The PDK used here is ASAP7 with modified .lib files: the timing, capacitance and power values were changed, while the .lef, .gds and wire RC files are unchanged. All results below are for the modified .lib, and differ from what the original PDK gives.

### config.mk
export PLATFORM = asap7
export DESIGN_NAME = clk_rst_ctrl
export DESIGN_NICKNAME = d
export VERILOG_FILES = /design/src/rtl/clk_rst_pkg.sv /design/src/rtl/sync_2ff.sv /design/src/rtl/clk_rst_ctrl.sv
export SDC_FILE = /design/constraint.sdc
export NUM_CORES = 1
export LEC_CHECK = 0
export ABC_CLOCK_PERIOD_IN_PS = 505
export BUFFER_PORTS_ARGS = -buffer_cell BUFx4_ASAP7_75t_R
export CORE_MARGIN = 1
export CORE_UTILIZATION = 40
export CORNER = TC
export DETAILED_ROUTE_END_ITERATION = 8
export GPL_TIMING_DRIVEN = 0
export RECOVER_POWER = 50
export SYNTH_ARGS = -nofsm -noshare
export SYNTH_HDL_FRONTEND = slang
export SYNTH_SLANG_ARGS = --single-unit
export TC_NLDM_LIB_FILES = /design/modified/asap7sc7p5t_AO_RVT_TT_nldm_211120.lib /design/modified/asap7sc7p5t_INVBUF_RVT_TT_nldm_220122.lib /design/modified/asap7sc7p5t_OA_RVT_TT_nldm_211120.lib /design/modified/asap7sc7p5t_SIMPLE_RVT_TT_nldm_211120.lib /design/modified/asap7sc7p5t_SEQ_RVT_TT_nldm_220123.lib
### constraint.sdc
# times in ps, capacitances in fF
create_clock -name sys_clk -period 505 [get_ports sys_clk]
set_clock_uncertainty 10 [all_clocks]
set_input_delay 101 -clock sys_clk [delete_from_list [all_inputs] [get_ports sys_clk]]
set_output_delay 101 -clock sys_clk [all_outputs]
set_load 0.5 [all_outputs]
### src/rtl/clk_rst_pkg.sv
// Shared types and defaults for the clock-wizard reset/lock supervisor.
// Holds the state encoding, default timing constants and the timer-width helper.
package clk_rst_pkg;

  typedef enum logic [2:0] {
    StPllRst   = 3'd0,
    StWaitLock = 3'd1,
    StStable   = 3'd2,
    StRelease  = 3'd3,
    StRun      = 3'd4
  } state_e;

  localparam int unsigned DefPllRstCycles = 16;
  localparam int unsigned DefLockTimeout  = 4096;
  localparam int unsigned DefStableCycles = 1024;
  localparam int unsigned DefNumStages    = 3;
  localparam int unsigned DefStageGap     = 16;
  localparam int unsigned DefCntW         = 8;

  // Wide enough to hold the largest timing parameter with a bit of headroom.
  function automatic int unsigned timer_width(input int unsigned pll_rst_cycles,
                                              input int unsigned lock_timeout,
                                              input int unsigned stable_cycles,
                                              input int unsigned stage_gap);
    int unsigned max_v;
    max_v = pll_rst_cycles;
    if (lock_timeout > max_v) max_v = lock_timeout;
    if (stable_cycles > max_v) max_v = stable_cycles;
    if (stage_gap > max_v) max_v = stage_gap;
    return $clog2(max_v) + 1;
  endfunction

endpackage

### src/rtl/sync_2ff.sv
// Single-bit two-flop synchronizer with asynchronous active-low reset to 0.
module sync_2ff (
  input  logic clk_i,
  input  logic rst_ni,
  input  logic d_i,
  output logic q_o
);

  logic meta_q;
  logic sync_q;

  always_ff @(posedge clk_i or negedge rst_ni) begin
    if (!rst_ni) begin
      meta_q <= 1'b0;
      sync_q <= 1'b0;
    end else begin
      meta_q <= d_i;
      sync_q <= meta_q;
    end
  end

  assign q_o = sync_q;

endmodule

### src/rtl/clk_rst_ctrl.sv
// Reset/lock supervisor for a clock wizard: pulses the PLL reset, qualifies lock,
// then releases staged active-low resets in order and tears them down on lock loss.
module clk_rst_ctrl
  import clk_rst_pkg::*;
#(
  parameter int unsigned PLL_RST_CYCLES = DefPllRstCycles,
  parameter int unsigned LOCK_TIMEOUT   = DefLockTimeout,
  parameter int unsigned STABLE_CYCLES  = DefStableCycles,
  parameter int unsigned NUM_STAGES     = DefNumStages,
  parameter int unsigned STAGE_GAP      = DefStageGap,
  parameter int unsigned CNT_W          = DefCntW
) (
  input  logic                  sys_clk,
  input  logic                  sys_rst_n,
  input  logic                  pll_locked,
  input  logic                  clr_err,
  output logic                  pll_rst,
  output logic [NUM_STAGES-1:0] rst_n_out,
  output logic                  sys_ready,
  output logic                  lock_err,
  output logic [CNT_W-1:0]      loss_cnt,
  output logic [2:0]            fsm_state
);

  localparam int unsigned TmrW = timer_width(PLL_RST_CYCLES, LOCK_TIMEOUT, STABLE_CYCLES,
                                             STAGE_GAP);
  localparam int unsigned StgW = 4;

  typedef logic [TmrW-1:0] tmr_t;
  typedef logic [StgW-1:0] stg_t;

  localparam tmr_t PllRstLast  = tmr_t'(PLL_RST_CYCLES - 1);
  localparam tmr_t TimeoutLast = tmr_t'(LOCK_TIMEOUT - 1);
  localparam tmr_t StableLast  = tmr_t'(STABLE_CYCLES - 1);
  localparam tmr_t GapLast     = tmr_t'(STAGE_GAP - 1);
  localparam stg_t StgAll      = stg_t'(NUM_STAGES);

  logic locked_s;

  state_e                state_q, state_d;
  tmr_t                  timer_q, timer_d;
  stg_t                  stage_q, stage_d;
  logic                  pll_rst_q, pll_rst_d;
  logic [NUM_STAGES-1:0] rst_n_out_q, rst_n_out_d;
  logic                  sys_ready_q, sys_ready_d;
  logic                  lock_err_q, lock_err_d;
  logic [CNT_W-1:0]      loss_cnt_q, loss_cnt_d;
  logic                  lock_err_set;
  logic                  loss_inc;
  logic                  release_now;

  sync_2ff u_lock_sync (
    .clk_i  (sys_clk),
    .rst_ni (sys_rst_n),
    .d_i    (pll_locked),
    .q_o    (locked_s)
  );

  always_comb begin
    state_d      = state_q;
    timer_d      = timer_q + 1'b1;
    stage_d      = stage_q;
    rst_n_out_d  = rst_n_out_q;
    lock_err_d   = lock_err_q;
    loss_cnt_d   = loss_cnt_q;
    lock_err_set = 1'b0;
    loss_inc     = 1'b0;
    release_now  = 1'b0;

    unique case (state_q)
      StPllRst: begin
        if (timer_q == PllRstLast) state_d = StWaitLock;
      end
      StWaitLock: begin
        if (locked_s) begin
          state_d = StStable;
        end else if (timer_q == TimeoutLast) begin
          state_d      = StPllRst;
          lock_err_set = 1'b1;
        end
      end
      StStable: begin
        if (!locked_s) begin
          state_d = StWaitLock;
        end else if (timer_q == StableLast) begin
          state_d = StRelease;
        end
      end
      StRelease: begin
        if (!locked_s) begin
          state_d  = StPllRst;
          loss_inc = 1'b1;
        end else if (stage_q == '0) begin
          // First edge spent in RELEASE frees stage 0 without waiting a gap.
          release_now = 1'b1;
        end else if (timer_q == GapLast) begin
          if (stage_q == StgAll) state_d = StRun;
          else release_now = 1'b1;
        end
      end
      StRun: begin
        timer_d = '0;
        if (!locked_s) begin
          state_d  = StPllRst;
          loss_inc = 1'b1;
        end
      end
      default: state_d = StPllRst;
    endcase

    if (release_now) begin
      for (int unsigned i = 0; i < NUM_STAGES; i++) begin
        if (stage_q == stg_t'(i)) rst_n_out_d[i] = 1'b1;
      end
      stage_d = stage_q + 1'b1;
      timer_d = '0;
    end

    if (state_d != state_q) timer_d = '0;

    // Stage resets may only be released while sequencing or running.
    if (state_d != StRelease && state_d != StRun) begin
      rst_n_out_d = '0;
      stage_d     = '0;
    end

    pll_rst_d   = (state_d == StPllRst);
    sys_ready_d = (state_d == StRun);

    if (clr_err) begin
      lock_err_d = 1'b0;
      loss_cnt_d = '0;
    end else begin
      if (lock_err_set) lock_err_d = 1'b1;
      if (loss_inc && loss_cnt_q != '1) loss_cnt_d = loss_cnt_q + 1'b1;
    end
  end

  always_ff @(posedge sys_clk or negedge sys_rst_n) begin
    if (!sys_rst_n) begin
      state_q     <= StPllRst;
      timer_q     <= '0;
      stage_q     <= '0;
      pll_rst_q   <= 1'b1;
      rst_n_out_q <= '0;
      sys_ready_q <= 1'b0;
      lock_err_q  <= 1'b0;
      loss_cnt_q  <= '0;
    end else begin
      state_q     <= state_d;
      timer_q     <= timer_d;
      stage_q     <= stage_d;
      pll_rst_q   <= pll_rst_d;
      rst_n_out_q <= rst_n_out_d;
      sys_ready_q <= sys_ready_d;
      lock_err_q  <= lock_err_d;
      loss_cnt_q  <= loss_cnt_d;
    end
  end

  assign pll_rst   = pll_rst_q;
  assign rst_n_out = rst_n_out_q;
  assign sys_ready = sys_ready_q;
  assign lock_err  = lock_err_q;
  assign loss_cnt  = loss_cnt_q;
  assign fsm_state = state_q;

endmodule

### asap7_excerpts/config.mk
# From asap7/config.mk (excerpt)
# The design's config.mk overrides what is set with ?=.
export DONT_USE_CELLS          = *x1p*_ASAP7* *xp*_ASAP7*
export DONT_USE_CELLS          += SDF* ICG*
export PLACE_DENSITY ?= 0.60
export MIN_ROUTING_LAYER       ?= M2
export MIN_CLK_ROUTING_LAYER   ?= M4
export MAX_ROUTING_LAYER       ?= M7
### asap7_excerpts/tech.lef
# From asap7/lef/asap7_tech_1x_201209.lef (excerpt)
LAYER M1
  TYPE ROUTING ;
  DIRECTION VERTICAL ;
  PITCH 0.036 ;
  WIDTH 0.018 ;
END M1
LAYER M2
  TYPE ROUTING ;
  DIRECTION HORIZONTAL ;
  WIDTH 0.018 ;
  PITCH 0.045 0.036 ;
END M2
LAYER M3
  TYPE ROUTING ;
  DIRECTION VERTICAL ;
  PITCH 0.036 ;
  WIDTH 0.018 ;
END M3
LAYER M4
  TYPE ROUTING ;
  DIRECTION HORIZONTAL ;
  PITCH 0.048 ;
  WIDTH 0.024 ;
END M4
LAYER M5
  TYPE ROUTING ;
  DIRECTION VERTICAL ;
  PITCH 0.048 ;
  WIDTH 0.024 ;
END M5
LAYER M6
  TYPE ROUTING ;
  DIRECTION HORIZONTAL ;
  PITCH 0.064 ;
  WIDTH 0.032 ;
END M6
LAYER M7
  TYPE ROUTING ;
  DIRECTION VERTICAL ;
  PITCH 0.064 ;
  WIDTH 0.032 ;
  TYPE ROUTING ;
  DIRECTION VERTICAL ;
END M7
# From asap7/lef/asap7sc7p5t_28_R_1x_220121a.lef (excerpt)
SITE asap7sc7p5t
  CLASS CORE ;
  SIZE 0.054 BY 0.270 ;
END asap7sc7p5t
### asap7_excerpts/setRC.tcl
# From asap7/setRC.tcl (excerpt)
# kohm/um and fF/um, for estimates until the routed wires are extracted.
set_layer_rc -layer M2 -resistance 4.62311E-02 -capacitance 1.84542E-01
set_layer_rc -layer M3 -resistance 3.63251E-02 -capacitance 1.53955E-01
set_layer_rc -layer M4 -resistance 2.03083E-02 -capacitance 1.89434E-01
set_layer_rc -layer M5 -resistance 1.93005E-02 -capacitance 1.71593E-01
set_layer_rc -layer M6 -resistance 1.18619E-02 -capacitance 1.76146E-01
set_layer_rc -layer M7 -resistance 1.25311E-02 -capacitance 1.47030E-01
set_wire_rc -signal -resistance 3.23151E-02 -capacitance 1.73323E-01
set_wire_rc -clock -resistance 5.13971E-02 -capacitance 1.44549E-01
### asap7_excerpts/modified/cells.lib
/* modified .lib: these are not the original PDK's values */
/* Excerpt of the modified library that the flow read. It holds, for a selection of cell families,
   the type with the most total area after synthesis of run 1. Some cells of the worst setup path
   after layout of run 1 are included. Delay tables are given for some arcs of that path, cut to the
   rows and columns near its slews and loads. Where several tables fit an arc's edges, the slowest
   sets its delay; tables that set no delay on this path are left out. The other tables are samples,
   cut to their first index points. All files have the units and conditions of the first. Other
   cells, attributes and tables are omitted. */
/* /design/modified/asap7sc7p5t_AO_RVT_TT_nldm_211120.lib (modified) */
library (asap7sc7p5t_AO_RVT_TT_nldm_211120) {
  delay_model : table_lookup;
  capacitive_load_unit (1,ff);
  leakage_power_unit : "1pW";
  time_unit : "1ps";
  voltage_unit : "1V";
  nom_voltage : 0.7;
  lu_table_template (delay_template_7x7_x1) {
    variable_1 : input_net_transition;
    variable_2 : total_output_net_capacitance;
  }
  cell (AO21x1_ASAP7_75t_R) {
    area : 0.08748;
    leakage_power () {
      value : 47.3199;
    }
    pin (Y) {
      direction : output;
      function : "(A1 * A2) + (B)";
      max_capacitance : 46.08;
    }
    pin (A1) {
      direction : input;
      capacitance : 0.544905;
      rise_capacitance : 0.544905;
      fall_capacitance : 0.536529;
    }
    pin (A2) {
      direction : input;
      capacitance : 0.55862;
      rise_capacitance : 0.55862;
      fall_capacitance : 0.558218;
    }
    pin (B) {
      direction : input;
      capacitance : 0.559322;
      rise_capacitance : 0.55322;
      fall_capacitance : 0.559322;
    }
  }
  cell (AO21x2_ASAP7_75t_R) {
    area : 0.10206;
    pin (Y) {
      direction : output;
      function : "(A1 * A2) + (B)";
      max_capacitance : 92.16;
      timing () {
        related_pin : "A2";
        timing_sense : positive_unate;
        timing_type : combinational;
        cell_fall (delay_template_7x7_x1) {
          index_1 ("5, 10");
          index_2 ("1.44, 2.88, 5.76");
          values ( \
            "23.5354, 26.9824, 32.6931", \
            "24.9563, 28.4278, 34.1788" \
          );
        }
      }
    }
    pin (A1) {
      direction : input;
      capacitance : 0.545212;
      rise_capacitance : 0.545212;
      fall_capacitance : 0.537791;
    }
    pin (A2) {
      direction : input;
      capacitance : 0.560364;
      rise_capacitance : 0.560364;
      fall_capacitance : 0.55997;
    }
    pin (B) {
      direction : input;
      capacitance : 0.560997;
      rise_capacitance : 0.553902;
      fall_capacitance : 0.560997;
    }
  }
}
/* /design/modified/asap7sc7p5t_INVBUF_RVT_TT_nldm_220122.lib (modified) */
library (asap7sc7p5t_INVBUF_RVT_TT_nldm_211120) {
  lu_table_template (delay_template_7x7_x1) {
    variable_1 : input_net_transition;
    variable_2 : total_output_net_capacitance;
  }
  power_lut_template (power_template_7x7_x1) {
    variable_1 : input_transition_time;
    variable_2 : total_output_net_capacitance;
  }
  cell (BUFx6f_ASAP7_75t_R) {
    area : 0.1458;
    leakage_power () {
      value : 302.861;
    }
    pin (Y) {
      direction : output;
      function : "A";
      max_capacitance : 184.32;
      timing () {
        related_pin : "A";
        timing_sense : positive_unate;
        timing_type : combinational;
        cell_fall (delay_template_7x7_x1) {
          index_1 ("10, 20, 40");
          index_2 ("2.88, 5.76");
          values ( \
            "20.1618, 22.7273", \
            "24.2369, 26.7659", \
            "31.092, 33.7466" \
          );
        }
      }
    }
    pin (A) {
      direction : input;
      capacitance : 1.20287;
      rise_capacitance : 1.20169;
      fall_capacitance : 1.20287;
    }
  }
  cell (INVx1_ASAP7_75t_R) {
    area : 0.04374;
    leakage_power () {
      value : 23.533;
    }
    pin (Y) {
      direction : output;
      function : "!A";
      max_capacitance : 46.08;
      timing () {
        related_pin : "A";
        timing_sense : negative_unate;
        timing_type : combinational;
        cell_rise (delay_template_7x7_x1) {
          index_1 ("5, 10, 20");
          index_2 ("0.72, 1.44, 2.88");
          values ( \
            "7.80508, 11.1206, 17.6003", \
            "9.83028, 13.126, 19.5636", \
            "13.1003, 17.2535, 23.916" \
          );
        }
      }
      internal_power () {
        related_pin : "A";
        rise_power (power_template_7x7_x1) {
          index_1 ("5, 10");
          index_2 ("0.72, 1.44, 2.88");
          values ( \
            "0.060788, 0.0623785, 0.063453", \
            "0.0581185, 0.059619, 0.0600785" \
          );
        }
      }
    }
    pin (A) {
      direction : input;
      capacitance : 0.539337;
      rise_capacitance : 0.539337;
      fall_capacitance : 0.539093;
    }
  }
}
/* /design/modified/asap7sc7p5t_OA_RVT_TT_nldm_211120.lib (modified) */
library (asap7sc7p5t_OA_RVT_TT_nldm_211120) {
  lu_table_template (delay_template_7x7_x1) {
    variable_1 : input_net_transition;
    variable_2 : total_output_net_capacitance;
  }
  cell (OA211x2_ASAP7_75t_R) {
    area : 0.11664;
    pin (Y) {
      direction : output;
      function : "(A1 * B * C) + (A2 * B * C)";
      max_capacitance : 92.16;
      timing () {
        related_pin : "C";
        timing_sense : positive_unate;
        timing_type : combinational;
        when : "(A1 * A2 * B)";
        cell_fall (delay_template_7x7_x1) {
          index_1 ("10, 20, 40");
          index_2 ("1.44, 2.88, 5.76");
          values ( \
            "28.9859, 32.0448, 36.8749", \
            "31.578, 34.6336, 39.4412", \
            "37.3305, 40.3816, 45.2187" \
          );
        }
      }
    }
    pin (A1) {
      direction : input;
      capacitance : 0.453926;
      rise_capacitance : 0.449304;
      fall_capacitance : 0.453926;
    }
    pin (A2) {
      direction : input;
      capacitance : 0.480724;
      rise_capacitance : 0.480485;
      fall_capacitance : 0.480724;
    }
    pin (B) {
      direction : input;
      capacitance : 0.366245;
      rise_capacitance : 0.366245;
      fall_capacitance : 0.360421;
    }
    pin (C) {
      direction : input;
      capacitance : 0.376142;
      rise_capacitance : 0.376142;
      fall_capacitance : 0.368146;
    }
  }
  cell (OAI21x1_ASAP7_75t_R) {
    area : 0.11664;
    leakage_power () {
      value : 78.4476;
    }
    pin (Y) {
      direction : output;
      function : "(!A1 * !A2) + (!B)";
      max_capacitance : 46.08;
    }
    pin (A1) {
      direction : input;
      capacitance : 1.03453;
      rise_capacitance : 1.03453;
      fall_capacitance : 1.02026;
    }
    pin (A2) {
      direction : input;
      capacitance : 0.885822;
      rise_capacitance : 0.885822;
      fall_capacitance : 0.885752;
    }
    pin (B) {
      direction : input;
      capacitance : 1.16314;
      rise_capacitance : 1.16115;
      fall_capacitance : 1.16314;
    }
  }
}
/* /design/modified/asap7sc7p5t_SIMPLE_RVT_TT_nldm_211120.lib (modified) */
library (asap7sc7p5t_SIMPLE_RVT_TT_nldm_211120) {
  lu_table_template (delay_template_7x7_x1) {
    variable_1 : input_net_transition;
    variable_2 : total_output_net_capacitance;
  }
  power_lut_template (power_template_7x7_x1) {
    variable_1 : input_transition_time;
    variable_2 : total_output_net_capacitance;
  }
  cell (AND3x1_ASAP7_75t_R) {
    area : 0.08748;
    leakage_power () {
      value : 72.5472;
    }
    pin (Y) {
      direction : output;
      function : "(A * B * C)";
      max_capacitance : 46.08;
      timing () {
        related_pin : "A";
        timing_sense : positive_unate;
        timing_type : combinational;
        cell_rise (delay_template_7x7_x1) {
          index_1 ("5, 10");
          index_2 ("0.72, 1.44, 2.88");
          values ( \
            "14.4561, 16.9525, 21.2218", \
            "15.3113, 17.8389, 22.0592" \
          );
        }
      }
      internal_power () {
        related_pin : "C";
        rise_power (power_template_7x7_x1) {
          index_1 ("5, 10");
          index_2 ("0.72, 1.44, 2.88");
          values ( \
            "0.0817273, 0.0852924, 0.0891242", \
            "0.0790398, 0.0824415, 0.0862963" \
          );
        }
      }
    }
    pin (A) {
      direction : input;
      capacitance : 0.607448;
      rise_capacitance : 0.606775;
      fall_capacitance : 0.607448;
    }
    pin (B) {
      direction : input;
      capacitance : 0.569605;
      rise_capacitance : 0.569605;
      fall_capacitance : 0.557334;
    }
    pin (C) {
      direction : input;
      capacitance : 0.568859;
      rise_capacitance : 0.568859;
      fall_capacitance : 0.555455;
    }
  }
  cell (NAND2x1_ASAP7_75t_R) {
    area : 0.08748;
    leakage_power () {
      value : 63.8648;
    }
    pin (Y) {
      direction : output;
      function : "(!A) + (!B)";
      max_capacitance : 46.08;
      timing () {
        related_pin : "A";
        timing_sense : negative_unate;
        timing_type : combinational;
        cell_rise (delay_template_7x7_x1) {
          index_1 ("5, 10, 20");
          index_2 ("0.72, 1.44, 2.88");
          values ( \
            "9.75447, 12.5408, 17.9754", \
            "11.3669, 14.2448, 19.6612", \
            "14.8057, 17.6292, 23.1128" \
          );
        }
      }
    }
    pin (A) {
      direction : input;
      capacitance : 0.772343;
      rise_capacitance : 0.772343;
      fall_capacitance : 0.744097;
    }
    pin (B) {
      direction : input;
      capacitance : 0.772458;
      rise_capacitance : 0.771298;
      fall_capacitance : 0.772458;
    }
  }
  cell (NOR2x1_ASAP7_75t_R) {
    area : 0.08748;
    leakage_power () {
      value : 68.9328;
    }
    pin (Y) {
      direction : output;
      function : "(!A * !B)";
      max_capacitance : 46.08;
      timing () {
        related_pin : "A";
        timing_sense : negative_unate;
        timing_type : combinational;
        cell_rise (delay_template_7x7_x1) {
          index_1 ("5, 10");
          index_2 ("0.72, 1.44, 2.88");
          values ( \
            "9.59102, 12.4904, 18.2021", \
            "11.1448, 14.0671, 19.8085" \
          );
        }
      }
    }
    pin (A) {
      direction : input;
      capacitance : 0.730993;
      rise_capacitance : 0.703532;
      fall_capacitance : 0.730993;
    }
    pin (B) {
      direction : input;
      capacitance : 0.742541;
      rise_capacitance : 0.742541;
      fall_capacitance : 0.740738;
    }
  }
  cell (OR3x1_ASAP7_75t_R) {
    area : 0.08748;
    leakage_power () {
      value : 56.3083;
    }
    pin (Y) {
      direction : output;
      function : "(A) + (B) + (C)";
      max_capacitance : 46.08;
    }
    pin (A) {
      direction : input;
      capacitance : 0.449547;
      rise_capacitance : 0.449547;
      fall_capacitance : 0.447953;
    }
    pin (B) {
      direction : input;
      capacitance : 0.420327;
      rise_capacitance : 0.411725;
      fall_capacitance : 0.420327;
    }
    pin (C) {
      direction : input;
      capacitance : 0.420544;
      rise_capacitance : 0.411139;
      fall_capacitance : 0.420544;
    }
  }
  cell (OR4x1_ASAP7_75t_R) {
    area : 0.10206;
    pin (Y) {
      direction : output;
      function : "(A) + (B) + (C) + (D)";
      max_capacitance : 46.08;
      timing () {
        related_pin : "D";
        timing_sense : positive_unate;
        timing_type : combinational;
        cell_fall (delay_template_7x7_x1) {
          index_1 ("5, 10, 20, 40");
          index_2 ("0.72, 1.44");
          values ( \
            "32.6399, 36.2629", \
            "33.5393, 37.1511", \
            "35.1986, 38.829", \
            "38.2355, 41.8553" \
          );
        }
      }
    }
    pin (A) {
      direction : input;
      capacitance : 0.453093;
      rise_capacitance : 0.453093;
      fall_capacitance : 0.450298;
    }
    pin (B) {
      direction : input;
      capacitance : 0.41941;
      rise_capacitance : 0.411216;
      fall_capacitance : 0.41941;
    }
    pin (C) {
      direction : input;
      capacitance : 0.416311;
      rise_capacitance : 0.408142;
      fall_capacitance : 0.416311;
    }
    pin (D) {
      direction : input;
      capacitance : 0.431096;
      rise_capacitance : 0.421642;
      fall_capacitance : 0.431096;
    }
  }
  cell (TIEHIx1_ASAP7_75t_R) {
    area : 0.04374;
    leakage_power () {
      value : 0.596246;
    }
    pin (H) {
      direction : output;
      function : "1";
    }
  }
  cell (XOR2x2_ASAP7_75t_R) {
    area : 0.16038;
    leakage_power () {
      value : 119.647;
    }
    pin (Y) {
      direction : output;
      function : "(A * !B) + (!A * B)";
      max_capacitance : 92.16;
      timing () {
        related_pin : "A";
        timing_sense : positive_unate;
        timing_type : combinational;
        when : "!B";
        cell_rise (delay_template_7x7_x1) {
          index_1 ("5, 10, 20");
          index_2 ("1.44, 2.88, 5.76");
          values ( \
            "22.6214, 26.4579, 33.033", \
            "23.806, 27.6399, 34.2149", \
            "26.0026, 29.8185, 36.3706" \
          );
        }
      }
    }
    pin (A) {
      direction : input;
      capacitance : 0.699836;
      rise_capacitance : 0.637752;
      fall_capacitance : 0.699836;
    }
    pin (B) {
      direction : input;
      capacitance : 0.738744;
      rise_capacitance : 0.738744;
      fall_capacitance : 0.732896;
    }
  }
}
/* /design/modified/asap7sc7p5t_SEQ_RVT_TT_nldm_220123.lib (modified) */
library (asap7sc7p5t_SEQ_RVT_TT_nldm_220123) {
  lu_table_template (delay_template_7x7) {
    variable_1 : input_net_transition;
    variable_2 : total_output_net_capacitance;
  }
  power_lut_template (passive_power_template_7x1) {
    variable_1 : input_transition_time;
  }
  cell (DFFASRHQNx1_ASAP7_75t_R) {
    area : 0.37908;
    leakage_power () {
      value : 187.561;
    }
    pin (QN) {
      direction : output;
      function : "IQN";
      max_capacitance : 46.08;
      timing () {
        related_pin : "CLK";
        timing_sense : non_unate;
        timing_type : rising_edge;
        cell_fall (delay_template_7x7) {
          index_1 ("10, 20, 40");
          index_2 ("2.88, 5.76");
          values ( \
            "51.7091, 61.7809", \
            "54.2297, 64.3033", \
            "58.4804, 68.5571" \
          );
        }
      }
    }
    pin (CLK) {
      direction : input;
      capacitance : 0.407351;
      rise_capacitance : 0.407351;
      fall_capacitance : 0.405764;
      internal_power () {
        when : "(!D * !RESETN * !SETN * !QN)";
        rise_power (passive_power_template_7x1) {
          index_1 ("5, 10");
          values ( \
            "0.242983, 0.240338" \
          );
        }
      }
    }
    pin (D) {
      direction : input;
      capacitance : 0.494278;
      rise_capacitance : 0.494278;
      fall_capacitance : 0.491704;
    }
    pin (RESETN) {
      direction : input;
      capacitance : 0.651015;
      rise_capacitance : 0.651015;
      fall_capacitance : 0.648845;
    }
    pin (SETN) {
      direction : input;
      capacitance : 0.949916;
      rise_capacitance : 0.947971;
      fall_capacitance : 0.949916;
    }
    ff (IQN,IQNN) {
      clear : "!SETN";
      clocked_on : "CLK";
      next_state : "!D";
      preset : "!RESETN";
    }
  }
}
# results with the modified .lib
; ---- The excerpt's cells in the synthesized netlist of run 1
[synth_cells_by_type]
columns = cell_type, n, area_um2
row1 = DFFASRHQNx1, 35, 13.268
row2 = AND3x1, 18, 1.575
row3 = INVx1, 29, 1.268
row4 = NAND2x1, 13, 1.137
row5 = OR3x1, 12, 1.050
row6 = OR4x1, 7, 0.714
row7 = XOR2x2, 4, 0.642
row8 = OAI21x1, 5, 0.583
row9 = BUFx6f, 3, 0.437
row10 = NOR2x1, 5, 0.437
row11 = AO21x1, 4, 0.350
row12 = OA211x2, 2, 0.233
row13 = AO21x2, 1, 0.102
row14 = TIEHIx1, 1, 0.044
row15 = other types (19), 50, 5.613
row16 = total, 189, 27.454

; ---- Slew, load and delay along the final worst setup path of run 1
; With extracted wires. A load is pins plus wire; the timer also models wire resistance, so a delay can differ from the table's value at that load.
[layout_path_start]
kind = reg2reg
launch_clk_at_ps = 57.5
[layout_path_arcs]
columns = cell_type, arc, edges, wire_delay_in_ps, input_transition_ps, fanout, load_fF, cell_delay_ps
row1 = DFFASRHQNx1, CLK->QN, rise->fall, 0.0, 33.4, 5, 3.59, 59.4
row2 = OR4x1, D->Y, fall->fall, 0.2, 32.9, 1, 0.63, 36.7
row3 = BUFx2, A->Y, fall->fall, 0.0, 11.7, 9, 6.08, 33.2
row4 = OR3x1, B->Y, fall->fall, 0.8, 30.0, 6, 4.35, 42.3
row5 = OA21x2, A1->Y, fall->fall, 0.9, 33.9, 2, 1.06, 22.4
row6 = OR4x1, D->Y, fall->fall, 0.1, 7.7, 1, 1.42, 36.6
row7 = BUFx6f, A->Y, fall->fall, 0.1, 17.0, 3, 1.80, 22.0
row8 = AO21x2, A2->Y, fall->fall, 0.2, 7.7, 7, 4.64, 30.8
row9 = OA211x2, C->Y, fall->fall, 0.7, 23.6, 1, 1.24, 32.2
row10 = BUFx6f, A->Y, fall->fall, 0.0, 10.9, 1, 0.53, 18.4
[layout_capture]
arrival_ps = 394.7
required_ps = 548.0
setup_slack_ps = 153.3

# results with the modified .lib
==> insert_results.sql, run 1 <==
INSERT INTO impl_metrics (metric_group, metric, value, unit) VALUES
('run_status', 'outcome', 'complete, no violations', ''),
('final_layout', 'area_of_all_placed_cells_without_fillers', '33.3', 'um^2'),
('routing', 'detailroute.via_count', '1811', ''),
('critical_path', 'cp_top_family', 'simple AND/OR/NAND/NOR gates', ''),
('grt', 'grt_pass1_vias', '1626', ''),
('critical_path', 'ff2ff_path_depth', '9', ''),
('synthesis', 'synthesis.instances', '189', ''),
('cts', 'cts.htree.levels', '2', ''),
('placement', 'placed_area', '32.7', 'um^2'),
('floorplan', 'floorplan.core_area', '66.5', 'um^2'),
('sta', 'max_freq', '2.84', 'GHz'),
('power', 'vdd_drop_max', '1.13', 'mV'),
('placement', 'gp_routability_congestion', '0.521', ''),
('cts', 'cts_inserted_buffers', '5', ''),
('floorplan', 'fp.dieArea', '106', 'um^2'),
('min_path', 'terminating_pin_of_the_worst_hold_path', 'u_lock_sync.q_o$_DFF_PN0_', ''),
('sta', 'report.final.setup_viol', '0', ''),
('synthesis', 'synth_top_cell_by_area', 'DFFASRHQNx1_ASAP7_75t_R', ''),
('synthesis', 'mappedNetlistArea', '27.5', 'um^2'),
('final_layout', 'fraction_of_layout_instances_using_a_drive_strength_above_1', '27.5', '%'),
('critical_path', 'total_buffers_and_inverters_traversed_by_the_critical_path', '3', ''),
('floorplan', 'ioPinCount', '21', ''),
('routing', 'drtPass1Iterations', '2', ''),
('synthesis', 'postSynth.topFlopCell', 'DFFASRHQNx1_ASAP7_75t_R', ''),
('floorplan', 'initial_utilization', '41.3', '%'),
('sta', 'hold_viol', '0', ''),
('synthesis', 'yosys-top-cells-count', 'DFFASRHQNx1_ASAP7_75t_R (35), INVx1_ASAP7_75t_R (29), AND3x1_ASAP7_75t_R (18)', ''),
('routing', 'detail_route.wirelength.m2', '194', 'um'),
('cts', 'cts_root_buf', 'BUFx2_ASAP7_75t_R', ''),
('sta', 'maxSlewViolCount', '0', ''),
('cts', 'cts.sink_count', '35', ''),
('routing', 'drt_drc_violations_left', '0', ''),
('routing', 'initialDrtViolationCount', '33', ''),
('cts', 'cts_hold_buffers', '0', ''),
('critical_path', 'regToRegStartpoint', 'timer_q[0]$_DFF_PN0_', ''),
('sta', 'slew_headroom', '50.7', '%'),
('critical_path', 'r2r_setup_slack', '153', 'ps'),
('synthesis', 'yosys_warnings', '1', ''),
('grt', 'wire_length_of_the_first_global_routing_pass', '723', 'um'),
('routing', 'drt_via_density', '5.82', ''),
('synthesis', 'postSynthAreaPerCell', '0.145', 'um^2'),
('grt', 'grt_usage', '5.12', '%'),
('critical_path', 'worst-setup-path-type', 'flip-flop to flip-flop', ''),
('sta', 'rsz0062_at_grt', 'no', ''),
('cts', 'ctsResizeCount', '0', ''),
('placement', 'place.detailed.hpwl', '324', 'um'),
('final_layout', 'flow.area_growth_from_synthesis', '21.4', '%'),
('critical_path', 'worstReg2RegEnd', 'stage_q[1]$_DFFE_PN0P_', ''),
('final_layout', 'finalNonFillerCells', '311', ''),
('synthesis', 'synth.lib_cells_used.distinct', '33', ''),
('routing', 'totalWireLength', '427', 'um'),
('sta', 'worst-slew-pin-transition', '158', 'ps'),
('final_layout', 'n_fill_cell', '374', ''),
('run', 'max-cap-violations', '0', ''),
('critical_path', 'critical_path.slowest_cell', 'DFFASRHQNx1_ASAP7_75t_R', ''),
('critical_path', 'crit_path_cell_trace', 'OR4x1, BUFx2, OR3x1, OA21x2, OR4x1, BUFx6f, AO21x2, OA211x2, BUFx6f', ''),
('critical_path', 'worst_ep_arrival_time', '395', 'ps'),
('min_path', 'holdCritPathClass', 'flip-flop to flip-flop', ''),
('cts', 'clock_tree_from_tritoncts', 'built', ''),
('synthesis', 'flops_latches_synth', '35', ''),
('synthesis', 'async_flop_share', '100', '%'),
('floorplan', 'die_x', '10.3', 'um'),
('placement', 'placement.setup.worst_slack', '172', 'ps'),
('sta', 'smallest_hold_slack', '25.3', 'ps'),
('sta', 'fraction_of_the_cycle_the_final_worst_path_needs', '69.7', '%'),
('min_path', 'worst_hold_startpoint', 'u_lock_sync.meta_q$_DFF_PN0_', ''),
('synthesis', 'post_synth_main_area_contributors', 'DFFASRHQNx1_ASAP7_75t_R (48%), AND3x1_ASAP7_75t_R (5.7%), INVx1_ASAP7_75t_R (4.6%)', ''),
('floorplan', 'die_height', '10.3', 'um'),
('critical_path', 'critical_path_peak_fanout', '9', ''),
('routing', 'drtAntennaViolNets', '0', ''),
('min_path', 'hold_depth', '1', '');
==> worst max path at each step <==
stage | startpoint | endpoint | cells after the start
final | timer_q[0]$_DFF_PN0_ | stage_q[1]$_DFFE_PN0P_ | 9
after global routing | timer_q[0]$_DFF_PN0_ | stage_q[1]$_DFFE_PN0P_ | 9
after CTS | timer_q[0]$_DFF_PN0_ | stage_q[1]$_DFFE_PN0P_ | 9
after detailed placement | timer_q[0]$_DFF_PN0_ | stage_q[1]$_DFFE_PN0P_ | 9
after global placement | timer_q[0]$_DFF_PN0_ | stage_q[1]$_DFFE_PN0P_ | 9
after floorplan | timer_q[0]$_DFF_PN0_ | stage_q[1]$_DFFE_PN0P_ | 9
==> cells in the final DEF (no fill, tap or decap), types with 5 or more instances in the layout <==
cell type	Yosys	final
OAI21x1_ASAP7_75t_R	5	5
BUFx2_ASAP7_75t_R	3	12
OR5x1_ASAP7_75t_R	7	7
NOR2x1_ASAP7_75t_R	5	5
OR4x1_ASAP7_75t_R	7	7
OR3x1_ASAP7_75t_R	12	13
TIEHIx1_ASAP7_75t_R	1	35
NAND2x1_ASAP7_75t_R	13	13
INVx1_ASAP7_75t_R	29	29
BUFx4_ASAP7_75t_R	0	19
AND2x2_ASAP7_75t_R	12	12
DFFASRHQNx1_ASAP7_75t_R	35	35
AND3x1_ASAP7_75t_R	18	18
==> stage by stage <==
stage	total power [mW]	utilization (%)
3_5_place_dp	0.130	49.2
4_1_cts	0.173	50.3
6_report	0.170	50.1
5_1_grt	0.179	50.1
2_1_floorplan	0.117	-
3_3_place_gp	0.130	49.2
==> sequential cells by signal, indices dropped and copies added, names as in the netlist <==
| register | count |
|---|---|
| loss_cnt | 8 |
| fsm_state | 3 |
| u_lock_sync.meta_q | 1 |
| lock_err | 1 |
| pll_rst | 1 |
| u_lock_sync.q_o | 1 |
| rst_n_out | 3 |
| timer_q | 13 |
| stage_q | 4 |
==> layout make-up <==
class | count | area, um^2 | share of cell area, %
clock buffers | 8 | 0.714 | 2.14
tie cells | 35 | 1.53 | 4.59
multi-input cells | 117 | 12.1 | 36.4
flip-flops and latches | 35 | 13.3 | 39.8
well taps | 60 | 1.75 | 5.25
inverters | 29 | 1.27 | 3.81
plain buffers | 7 | 0.671 | 2.01
repair buffers | 20 | 2.01 | 6.04
==> cell families after synthesis <==
kind of cell	synth area share, %
xor gates and xnor gates	4.09
AOI/OAI and AO/OA	9.24
and+or+nand+nor	30.9
other	0.159
buffers and inverters	7.33
DFF	48.3
==> worst register-to-register path: stages (launching register included) <==
cell                     delay [ps]
DFFASRHQNx1_ASAP7_75t_R          59
OR4x1_ASAP7_75t_R                37
BUFx2_ASAP7_75t_R                33
OR3x1_ASAP7_75t_R                43
OA21x2_ASAP7_75t_R               23
OR4x1_ASAP7_75t_R                37
BUFx6f_ASAP7_75t_R               22
AO21x2_ASAP7_75t_R               31
OA211x2_ASAP7_75t_R              33
BUFx6f_ASAP7_75t_R               19
==> routing by layer <==
layer	share of wire (%)	vias to the layer above	track usage (%)
M1	-	726	-
M2	45	1017	12.5
M3	47	55	9.20
M4	5.2	13	1.83
M5	2.6	0	1.64
M6	0	0	0
M7	0	-	0
==> power by group <==
part	switching [mW]	leakage [nW]	internal [mW]
Combinational	0.0279	12.8	0.0282
Sequential	0.0117	3.37	0.0599
Clock	0.0235	0.580	0.0192
Note: power is estimated with default switching activity, not from simulation.
==> inputs of run 2 (changes only) <==
--- a/config.mk
+++ b/config.mk
@@ -5,7 +5,7 @@
 export SDC_FILE = /design/constraint.sdc
 export NUM_CORES = 1
 export LEC_CHECK = 0
-export ABC_CLOCK_PERIOD_IN_PS = 505
+export ABC_CLOCK_PERIOD_IN_PS = 340
 export BUFFER_PORTS_ARGS = -buffer_cell BUFx4_ASAP7_75t_R
 export CORE_MARGIN = 1
 export CORE_UTILIZATION = 40
==> constraint.sdc (replaced) <==
# times in ps, capacitances in fF
create_clock -name sys_clk -period 340 [get_ports sys_clk]
set_clock_uncertainty 10 [all_clocks]
set_input_delay 68 -clock sys_clk [delete_from_list [all_inputs] [get_ports sys_clk]]
set_output_delay 68 -clock sys_clk [all_outputs]
set_load 0.5 [all_outputs]
# results with the modified .lib
==> insert_results.sql, run 2 (synthesis gave the netlist of run 1 again) <==
INSERT INTO impl_metrics (metric_group, metric, value, unit) VALUES
('run_status', 'outcome', 'complete, no violations', ''),
('floorplan', 'fp-row-count', '30', ''),
('routing', 'drt_drc_violations_left', '0', ''),
('routing', 'totalWireLength', '429', 'um'),
('grt', 'grt_overflow_total', '0', ''),
('sta', 'report.final.setup_viol', '0', ''),
('final_layout', 'flow.area_growth_from_synthesis', '23.0', '%'),
('routing', 'drtAntennaViolNets', '0', ''),
('critical_path', 'critical_path.slowest_cell', 'DFFASRHQNx1_ASAP7_75t_R', ''),
('sta', 'maxSlewViolCount', '0', ''),
('sta', 'worst-slew-pin-transition', '159', 'ps'),
('routing', 'drtPass1Iterations', '2', ''),
('critical_path', 'worst-setup-path-type', 'flip-flop to flip-flop', ''),
('grt', 'wire_length_of_the_first_global_routing_pass', '723', 'um'),
('critical_path', 'cp_top_family', 'simple AND/OR/NAND/NOR gates', ''),
('run', 'max-cap-violations', '0', ''),
('placement', 'place.detailed.hpwl', '324', 'um'),
('power', 'power_density_relative_to_cell_area', '7790', 'nW/um^2'),
('floorplan', 'floorplan.core_area', '66.5', 'um^2'),
('floorplan', 'die_x', '10.3', 'um'),
('sta', 'hold_viol', '0', ''),
('sta', 'max_freq', '3.01', 'GHz'),
('final_layout', 'insertedDiodeCount', '0', ''),
('cts', 'clkTransAtPathRegs', '33', 'ps'),
('final_layout', 'final_nets', '258', ''),
('placement', 'placement.io_buffers', '20', ''),
('grt', 'grt_usage', '5.12', '%'),
('final_layout', 'area_of_all_placed_cells_without_fillers', '33.8', 'um^2'),
('critical_path', 'crit_path_cell_trace', 'OR4x1, BUFx6f, OR3x2, OA21x2, OR4x1, BUFx6f, AO21x2, OA211x2, BUFx6f', ''),
('sta', 'final.setup.tns', '0', 'ps'),
('final_layout', 'postLayoutCoreUtil', '50.8', '%'),
('cts', 'cts_inserted_buffers', '5', ''),
('routing', 'detail_route.wl_per_cell', '1.36', 'um'),
('sta', 'fraction_of_the_cycle_the_final_worst_path_needs', '97.7', '%'),
('sta', 'timing.final.crit_period', '332', 'ps'),
('floorplan', 'initial_utilization', '41.3', '%'),
('critical_path', 'critPathMostFrequentCell', 'BUFx6f_ASAP7_75t_R', ''),
('cts', 'clock_path_buffers', '2', ''),
('power', 'fin_total_pwr', '263', 'uW'),
('critical_path', 'worst_setup_path_start_kind', 'flip-flop', ''),
('sta', 'rsz0062_at_grt', 'no', ''),
('routing', 'detailroute.via_count', '1823', ''),
('critical_path', 'worst_ep_arrival_time', '375', 'ps'),
('cts', 'cts.sink_count', '35', ''),
('cts', 'clock_tree_from_tritoncts', 'built', ''),
('grt', 'grt_pass1_vias', '1626', ''),
('floorplan', 'fp.dieArea', '106', 'um^2'),
('final_layout', 'max_flop_register', 'timer_q', ''),
('routing', 'drt_via_density', '5.79', ''),
('placement', 'gp_routability_congestion', '0.521', ''),
('critical_path', 'worst_setup_path_end_kind', 'flip-flop', ''),
('floorplan', 'die_height', '10.3', 'um'),
('min_path', 'holdCritPathClass', 'input port to flip-flop', ''),
('final_layout', 'n_fill_cell', '370', ''),
('power', 'vdd_drop_max', '1.68', 'mV'),
('grt', 'largest_net_degree_at_the_start_of_global_routing', '36', ''),
('final_layout', 'multiInputGateArea', '12.1', 'um^2'),
('floorplan', 'ioPinCount', '21', ''),
('critical_path', 'worstPathRequired', '383', 'ps'),
('cts', 'cts_root_buf', 'BUFx2_ASAP7_75t_R', ''),
('routing', 'initialDrtViolationCount', '33', ''),
('final_layout', 'fraction_of_layout_instances_using_a_drive_strength_above_1', '29.0', '%'),
('final_layout', 'seqCellArea', '13.3', 'um^2'),
('placement', 'placed_area', '32.7', 'um^2'),
('cts', 'cts.htree.levels', '2', ''),
('critical_path', 'critical_path_peak_fanout', '9', ''),
('power', 'static_leakage', '17.3', 'nW'),
('final_layout', 'largest_register_ff_count', '13', ''),
('critical_path', 'worst_path_largest_cell_delay', '53', 'ps'),
('cts', 'worst_skew_pair.late_latency', '57', 'ps'),
('sta', 'slew_headroom', '50.3', '%'),
('critical_path', 'total_buffers_and_inverters_traversed_by_the_critical_path', '3', ''),
('final_layout', 'mostFrequentLayoutCells', 'DFFASRHQNx1_ASAP7_75t_R (35), TIEHIx1_ASAP7_75t_R (35), INVx1_ASAP7_75t_R (29), BUFx4_ASAP7_75t_R (19), AND3x1_ASAP7_75t_R (18)', '');
-- run 2: changes by cell type in the layout (fill, tap and decap cells not counted) --
cell                delta
OR3x2_ASAP7_75t_R      +1
BUFx3_ASAP7_75t_R      +4
OR3x1_ASAP7_75t_R      -1
BUFx2_ASAP7_75t_R      -1
BUFx6f_ASAP7_75t_R     +1
-- run 2: where the power goes --
part           leakage (nW)  internal, mW  switching (mW)
sequential             3.37        0.0889          0.0154
clock                 0.580        0.0285          0.0348
combinational          13.3        0.0495          0.0459
total                  17.3         0.167          0.0961
-- run 2: stage by stage --
| stage | setup slack (ps) | cells | hold WS (ps) |
|---|---|---|---|
| after CTS | 0.265 | 311 | 8.34 |
| after global routing | 2.27 | 315 | 4.89 |
| after detailed placement | 6.86 | 303 | 27.0 |
| final | 7.88 | 315 | 11.0 |
| after floorplan | 20.1 | 223 | 26.4 |
| after global placement | 6.47 | 303 | 26.6 |
-- run 2: timing repair --
| action | CTS | global route |
|---|---|---|
| resized for setup | 0 | 0 |
| endpoints found under the setup margin | 0 | 1 |
| setup buffers | 0 | 4 |
| hold buffers | 0 | 0 |
-- run 2: routing by layer --
layer	wire [um]	part of all wire [%]	up-vias	track usage, %
M1	-	-	734	-
M7	0	0	-	0
M4	23	5.4	13	1.83
M2	195	45	1020	12.5
M3	199	46	56	9.20
M5	11	2.6	0	1.64
M6	0	0	0	0
-- run 2: worst paths after layout --
| kind | slack, ps | to | depth (start not counted) | startpoint |
|---|---|---|---|---|
| setup / recovery | 8 | stage_q[1]$_DFFE_PN0P_ | 9 | timer_q[0]$_DFF_PN0_ |
| hold / removal | 11 | u_lock_sync.meta_q$_DFF_PN0_ | 1 | pll_locked |
| setup reg to reg | 8 | stage_q[1]$_DFFE_PN0P_ | 9 | timer_q[0]$_DFF_PN0_ |
| hold reg to reg | 25 | u_lock_sync.q_o$_DFF_PN0_ | 1 | u_lock_sync.meta_q$_DFF_PN0_ |
| max in group asynchronous | 222 | pll_rst$_DFF_PN1_ | 1 | sys_rst_n |
| min in group asynchronous | 39 | u_lock_sync.meta_q$_DFF_PN0_ | 1 | sys_rst_n |
-- run 2: worst register-to-register path: cells and delay by family (launching register included) --
family / cells / stage delay, ps
AND/OR/NAND/NOR: 3 / 115
AO/OA/AOI/OAI: 3 / 85
buffers and inverters: 3 / 66
flip-flops: 1 / 53
-- run 2: layout make-up --
class | count | share of cell area (%)
flip-flops and latches | 35 | 39.3
multi-input cells | 117 | 35.9
repair buffers | 24 | 6.99
well taps | 60 | 5.18
tie cells | 35 | 4.53
inverters | 29 | 3.76
plain buffers | 7 | 2.20
clock buffers | 8 | 2.12
==> inputs of run 3 (changes only) <==
==> constraint.sdc (replaced) <==
# times in ps, capacitances in fF
create_clock -name sys_clk -period 340 [get_ports sys_clk]
set_clock_uncertainty 10 [all_clocks]
set_input_delay 51 -clock sys_clk [delete_from_list [all_inputs] [get_ports sys_clk]]
set_output_delay 51 -clock sys_clk [all_outputs]
set_load 0.5 [all_outputs]
# results with the modified .lib
==> insert_results.sql, run 3 (synthesis gave the netlist of run 1 again) <==
INSERT INTO impl_metrics (metric_group, metric, value, unit) VALUES
('critical_path', 'critPathMostFrequentCell', 'BUFx6f_ASAP7_75t_R', ''),
('run', 'max-cap-violations', '0', ''),
('final_layout', 'mostFrequentLayoutCells', 'DFFASRHQNx1_ASAP7_75t_R (35), TIEHIx1_ASAP7_75t_R (35), INVx1_ASAP7_75t_R (29), BUFx4_ASAP7_75t_R (19), AND3x1_ASAP7_75t_R (18)', ''),
('grt', 'grt_pass1_vias', '1626', ''),
('critical_path', 'worstReg2RegEnd', 'stage_q[1]$_DFFE_PN0P_', ''),
('sta', 'smallest_hold_slack', '5.43', 'ps'),
('floorplan', 'die_height', '10.3', 'um'),
('routing', 'totalWireLength', '430', 'um'),
('cts', 'cts_root_buf', 'BUFx2_ASAP7_75t_R', ''),
('routing', 'detailroute.via_count', '1839', ''),
('final_layout', 'largest_register_ff_count', '13', ''),
('cts', 'worst_skew_pair.late_latency', '57', 'ps'),
('placement', 'placement.setup.worst_slack', '6.86', 'ps'),
('placement', 'placement.io_buffers', '20', ''),
('critical_path', 'crit_path_end', 'stage_q[1]$_DFFE_PN0P_', ''),
('power', 'static_leakage', '17.3', 'nW'),
('final_layout', 'postLayoutCoreUtil', '50.9', '%'),
('cts', 'clkTransAtPathRegs', '33', 'ps'),
('grt', 'wire_length_of_the_first_global_routing_pass', '723', 'um'),
('critical_path', 'ff2ff_path_depth', '9', ''),
('critical_path', 'critical_path_peak_fanout', '9', ''),
('power', 'vdd_drop_max', '1.68', 'mV'),
('critical_path', 'critical_path.slowest_cell', 'DFFASRHQNx1_ASAP7_75t_R', ''),
('sta', 'final_critical_path_setup_slack', '7.73', 'ps'),
('critical_path', 'regToRegStartpoint', 'timer_q[0]$_DFF_PN0_', ''),
('critical_path', 'r2r_setup_slack', '8', 'ps'),
('final_layout', 'flow.area_growth_from_synthesis', '23.3', '%'),
('floorplan', 'initial_utilization', '41.3', '%'),
('placement', 'place.detailed.hpwl', '324', 'um'),
('routing', 'drt_drc_violations_left', '0', ''),
('routing', 'dr_wl_m4', '25', 'um'),
('routing', 'drtPass1Iterations', '2', ''),
('critical_path', 'cp_top_family', 'simple AND/OR/NAND/NOR gates', ''),
('critical_path', 'worst_setup_path_end_kind', 'flip-flop', ''),
('routing', 'dr_wl_m3', '200', 'um'),
('routing', 'top_layer_used', 'M5', ''),
('floorplan', 'die_x', '10.3', 'um'),
('critical_path', 'worst-setup-path-type', 'flip-flop to flip-flop', ''),
('sta', 'slew_headroom', '50.3', '%'),
('min_path', 'holdCritPathClass', 'input port to flip-flop', ''),
('critical_path', 'critical_path.startpoint', 'timer_q[0]$_DFF_PN0_', ''),
('routing', 'detail_route.wirelength.m2', '193', 'um'),
('final_layout', 'fraction_of_layout_instances_using_a_drive_strength_above_1', '29.3', '%'),
('routing', 'initialDrtViolationCount', '39', ''),
('routing', 'detail_route.wl_per_cell', '1.36', 'um'),
('sta', 'report.final.setup_viol', '0', ''),
('critical_path', 'worst_setup_path_start_kind', 'flip-flop', ''),
('cts', 'cts_inserted_buffers', '5', ''),
('floorplan', 'ioPinCount', '21', ''),
('floorplan', 'floorplan.core_area', '66.5', 'um^2'),
('final_layout', 'final_nets', '259', ''),
('floorplan', 'fp-row-count', '30', ''),
('final_layout', 'n_fill_cell', '370', ''),
('placement', 'gp_routability_congestion', '0.521', ''),
('cts', 'ctsResizeCount', '0', ''),
('sta', 'max_freq', '3.01', 'GHz'),
('grt', 'grt_overflow_total', '0', ''),
('run_status', 'outcome', 'complete, no violations', ''),
('critical_path', 'worst_path_largest_cell_delay', '53', 'ps'),
('cts', 'clock_tree_from_tritoncts', 'built', ''),
('sta', 'timing.final.crit_period', '332', 'ps'),
('cts', 'clock_path_buffers', '2', ''),
('sta', 'maxSlewViolCount', '0', ''),
('grt', 'largest_net_degree_at_the_start_of_global_routing', '36', ''),
('min_path', 'worst_hold_startpoint', 'clr_err', ''),
('critical_path', 'worstPathRequired', '383', 'ps'),
('critical_path', 'total_buffers_and_inverters_traversed_by_the_critical_path', '3', ''),
('critical_path', 'critical_path_cell_count', '9', ''),
('sta', 'worst-slew-pin-transition', '159', 'ps'),
('grt', 'grt_usage', '5.12', '%'),
('cts', 'cts.htree.levels', '2', ''),
('sta', 'final.setup.tns', '0', 'ps'),
('power', 'power_density_relative_to_cell_area', '7780', 'nW/um^2'),
('routing', 'drt_via_density', '5.82', ''),
('critical_path', 'crit_path_cell_trace', 'OR4x1, BUFx6f, OR3x2, OA21x2, OR4x1, BUFx6f, AO21x2, OA211x2, BUFx6f', ''),
('sta', 'rsz0062_at_grt', 'no', ''),
('sta', 'hold_viol', '0', ''),
('cts', 'cts.sink_count', '35', ''),
('final_layout', 'insertedDiodeCount', '0', ''),
('floorplan', 'fp.dieArea', '106', 'um^2'),
('final_layout', 'max_flop_register', 'timer_q', ''),
('critical_path', 'worst_ep_arrival_time', '375', 'ps'),
('sta', 'fraction_of_the_cycle_the_final_worst_path_needs', '97.7', '%'),
('routing', 'drtAntennaViolNets', '0', '');
==> run 3: timing repair <==
action                                  4_1_cts  5_1_grt
hold buffers                                  1        0
setup buffers                                 0        4
endpoints found under the setup margin        0        1
hold endpoints to repair                      1        0
==> run 3: how the worst min path moves through the flow <==
stage                                           end  depth (start not counted)
after floorplan                   pll_rst$_DFF_PN1_                          0
after global placement    u_lock_sync.q_o$_DFF_PN0_                          1
after detailed placement  u_lock_sync.q_o$_DFF_PN0_                          1
after CTS                   loss_cnt[0]$_DFFE_PN0P_                          2
after global routing           lock_err$_DFFE_PN0P_                          2
final                          lock_err$_DFFE_PN0P_                          2
==> run 3: final cells by class <==
type                       instances  area (um^2)  share of cell area (%)
buffer                             7        0.744                    2.20
clock buffer                       8        0.714                    2.11
inverter                          29         1.27                    3.75
multi-input combinational        117         12.1                    35.8
sequential                        35         13.3                    39.2
tap                               60         1.75                    5.17
tie                               35         1.53                    4.52
timing repair buffer              25         2.43                    7.20
==> run 3: per-stage QoR <==
stage / power [mW] / std cells / area (um^2)
finish: 0.263 / 316 / 33.8
floorplan: 0.174 / 223 / 28.9
global placement: 0.193 / 303 / 32.7
global route: 0.277 / 316 / 33.8
detailed placement: 0.194 / 303 / 32.7
CTS: 0.257 / 312 / 33.5
==> run 3: layer usage <==
metal  vias to the layer above  track usage, %
M1                         736               -
M2                        1025            12.5
M3                          65            9.20
M4                          13            1.83
M5                           0            1.64
M6                           0               0
M7                           -               0
==> run 3: report_power, final <==
| group | total [mW] | switching (mW) | leakage, nW | internal (mW) |
|---|---|---|---|---|
| registers | 0.104 | 0.0154 | 3.37 | 0.0889 |
| logic | 0.0956 | 0.0460 | 13.4 | 0.0496 |
| clock network | 0.0633 | 0.0347 | 0.580 | 0.0285 |
| total | 0.263 | 0.0961 | 17.3 | 0.167 |
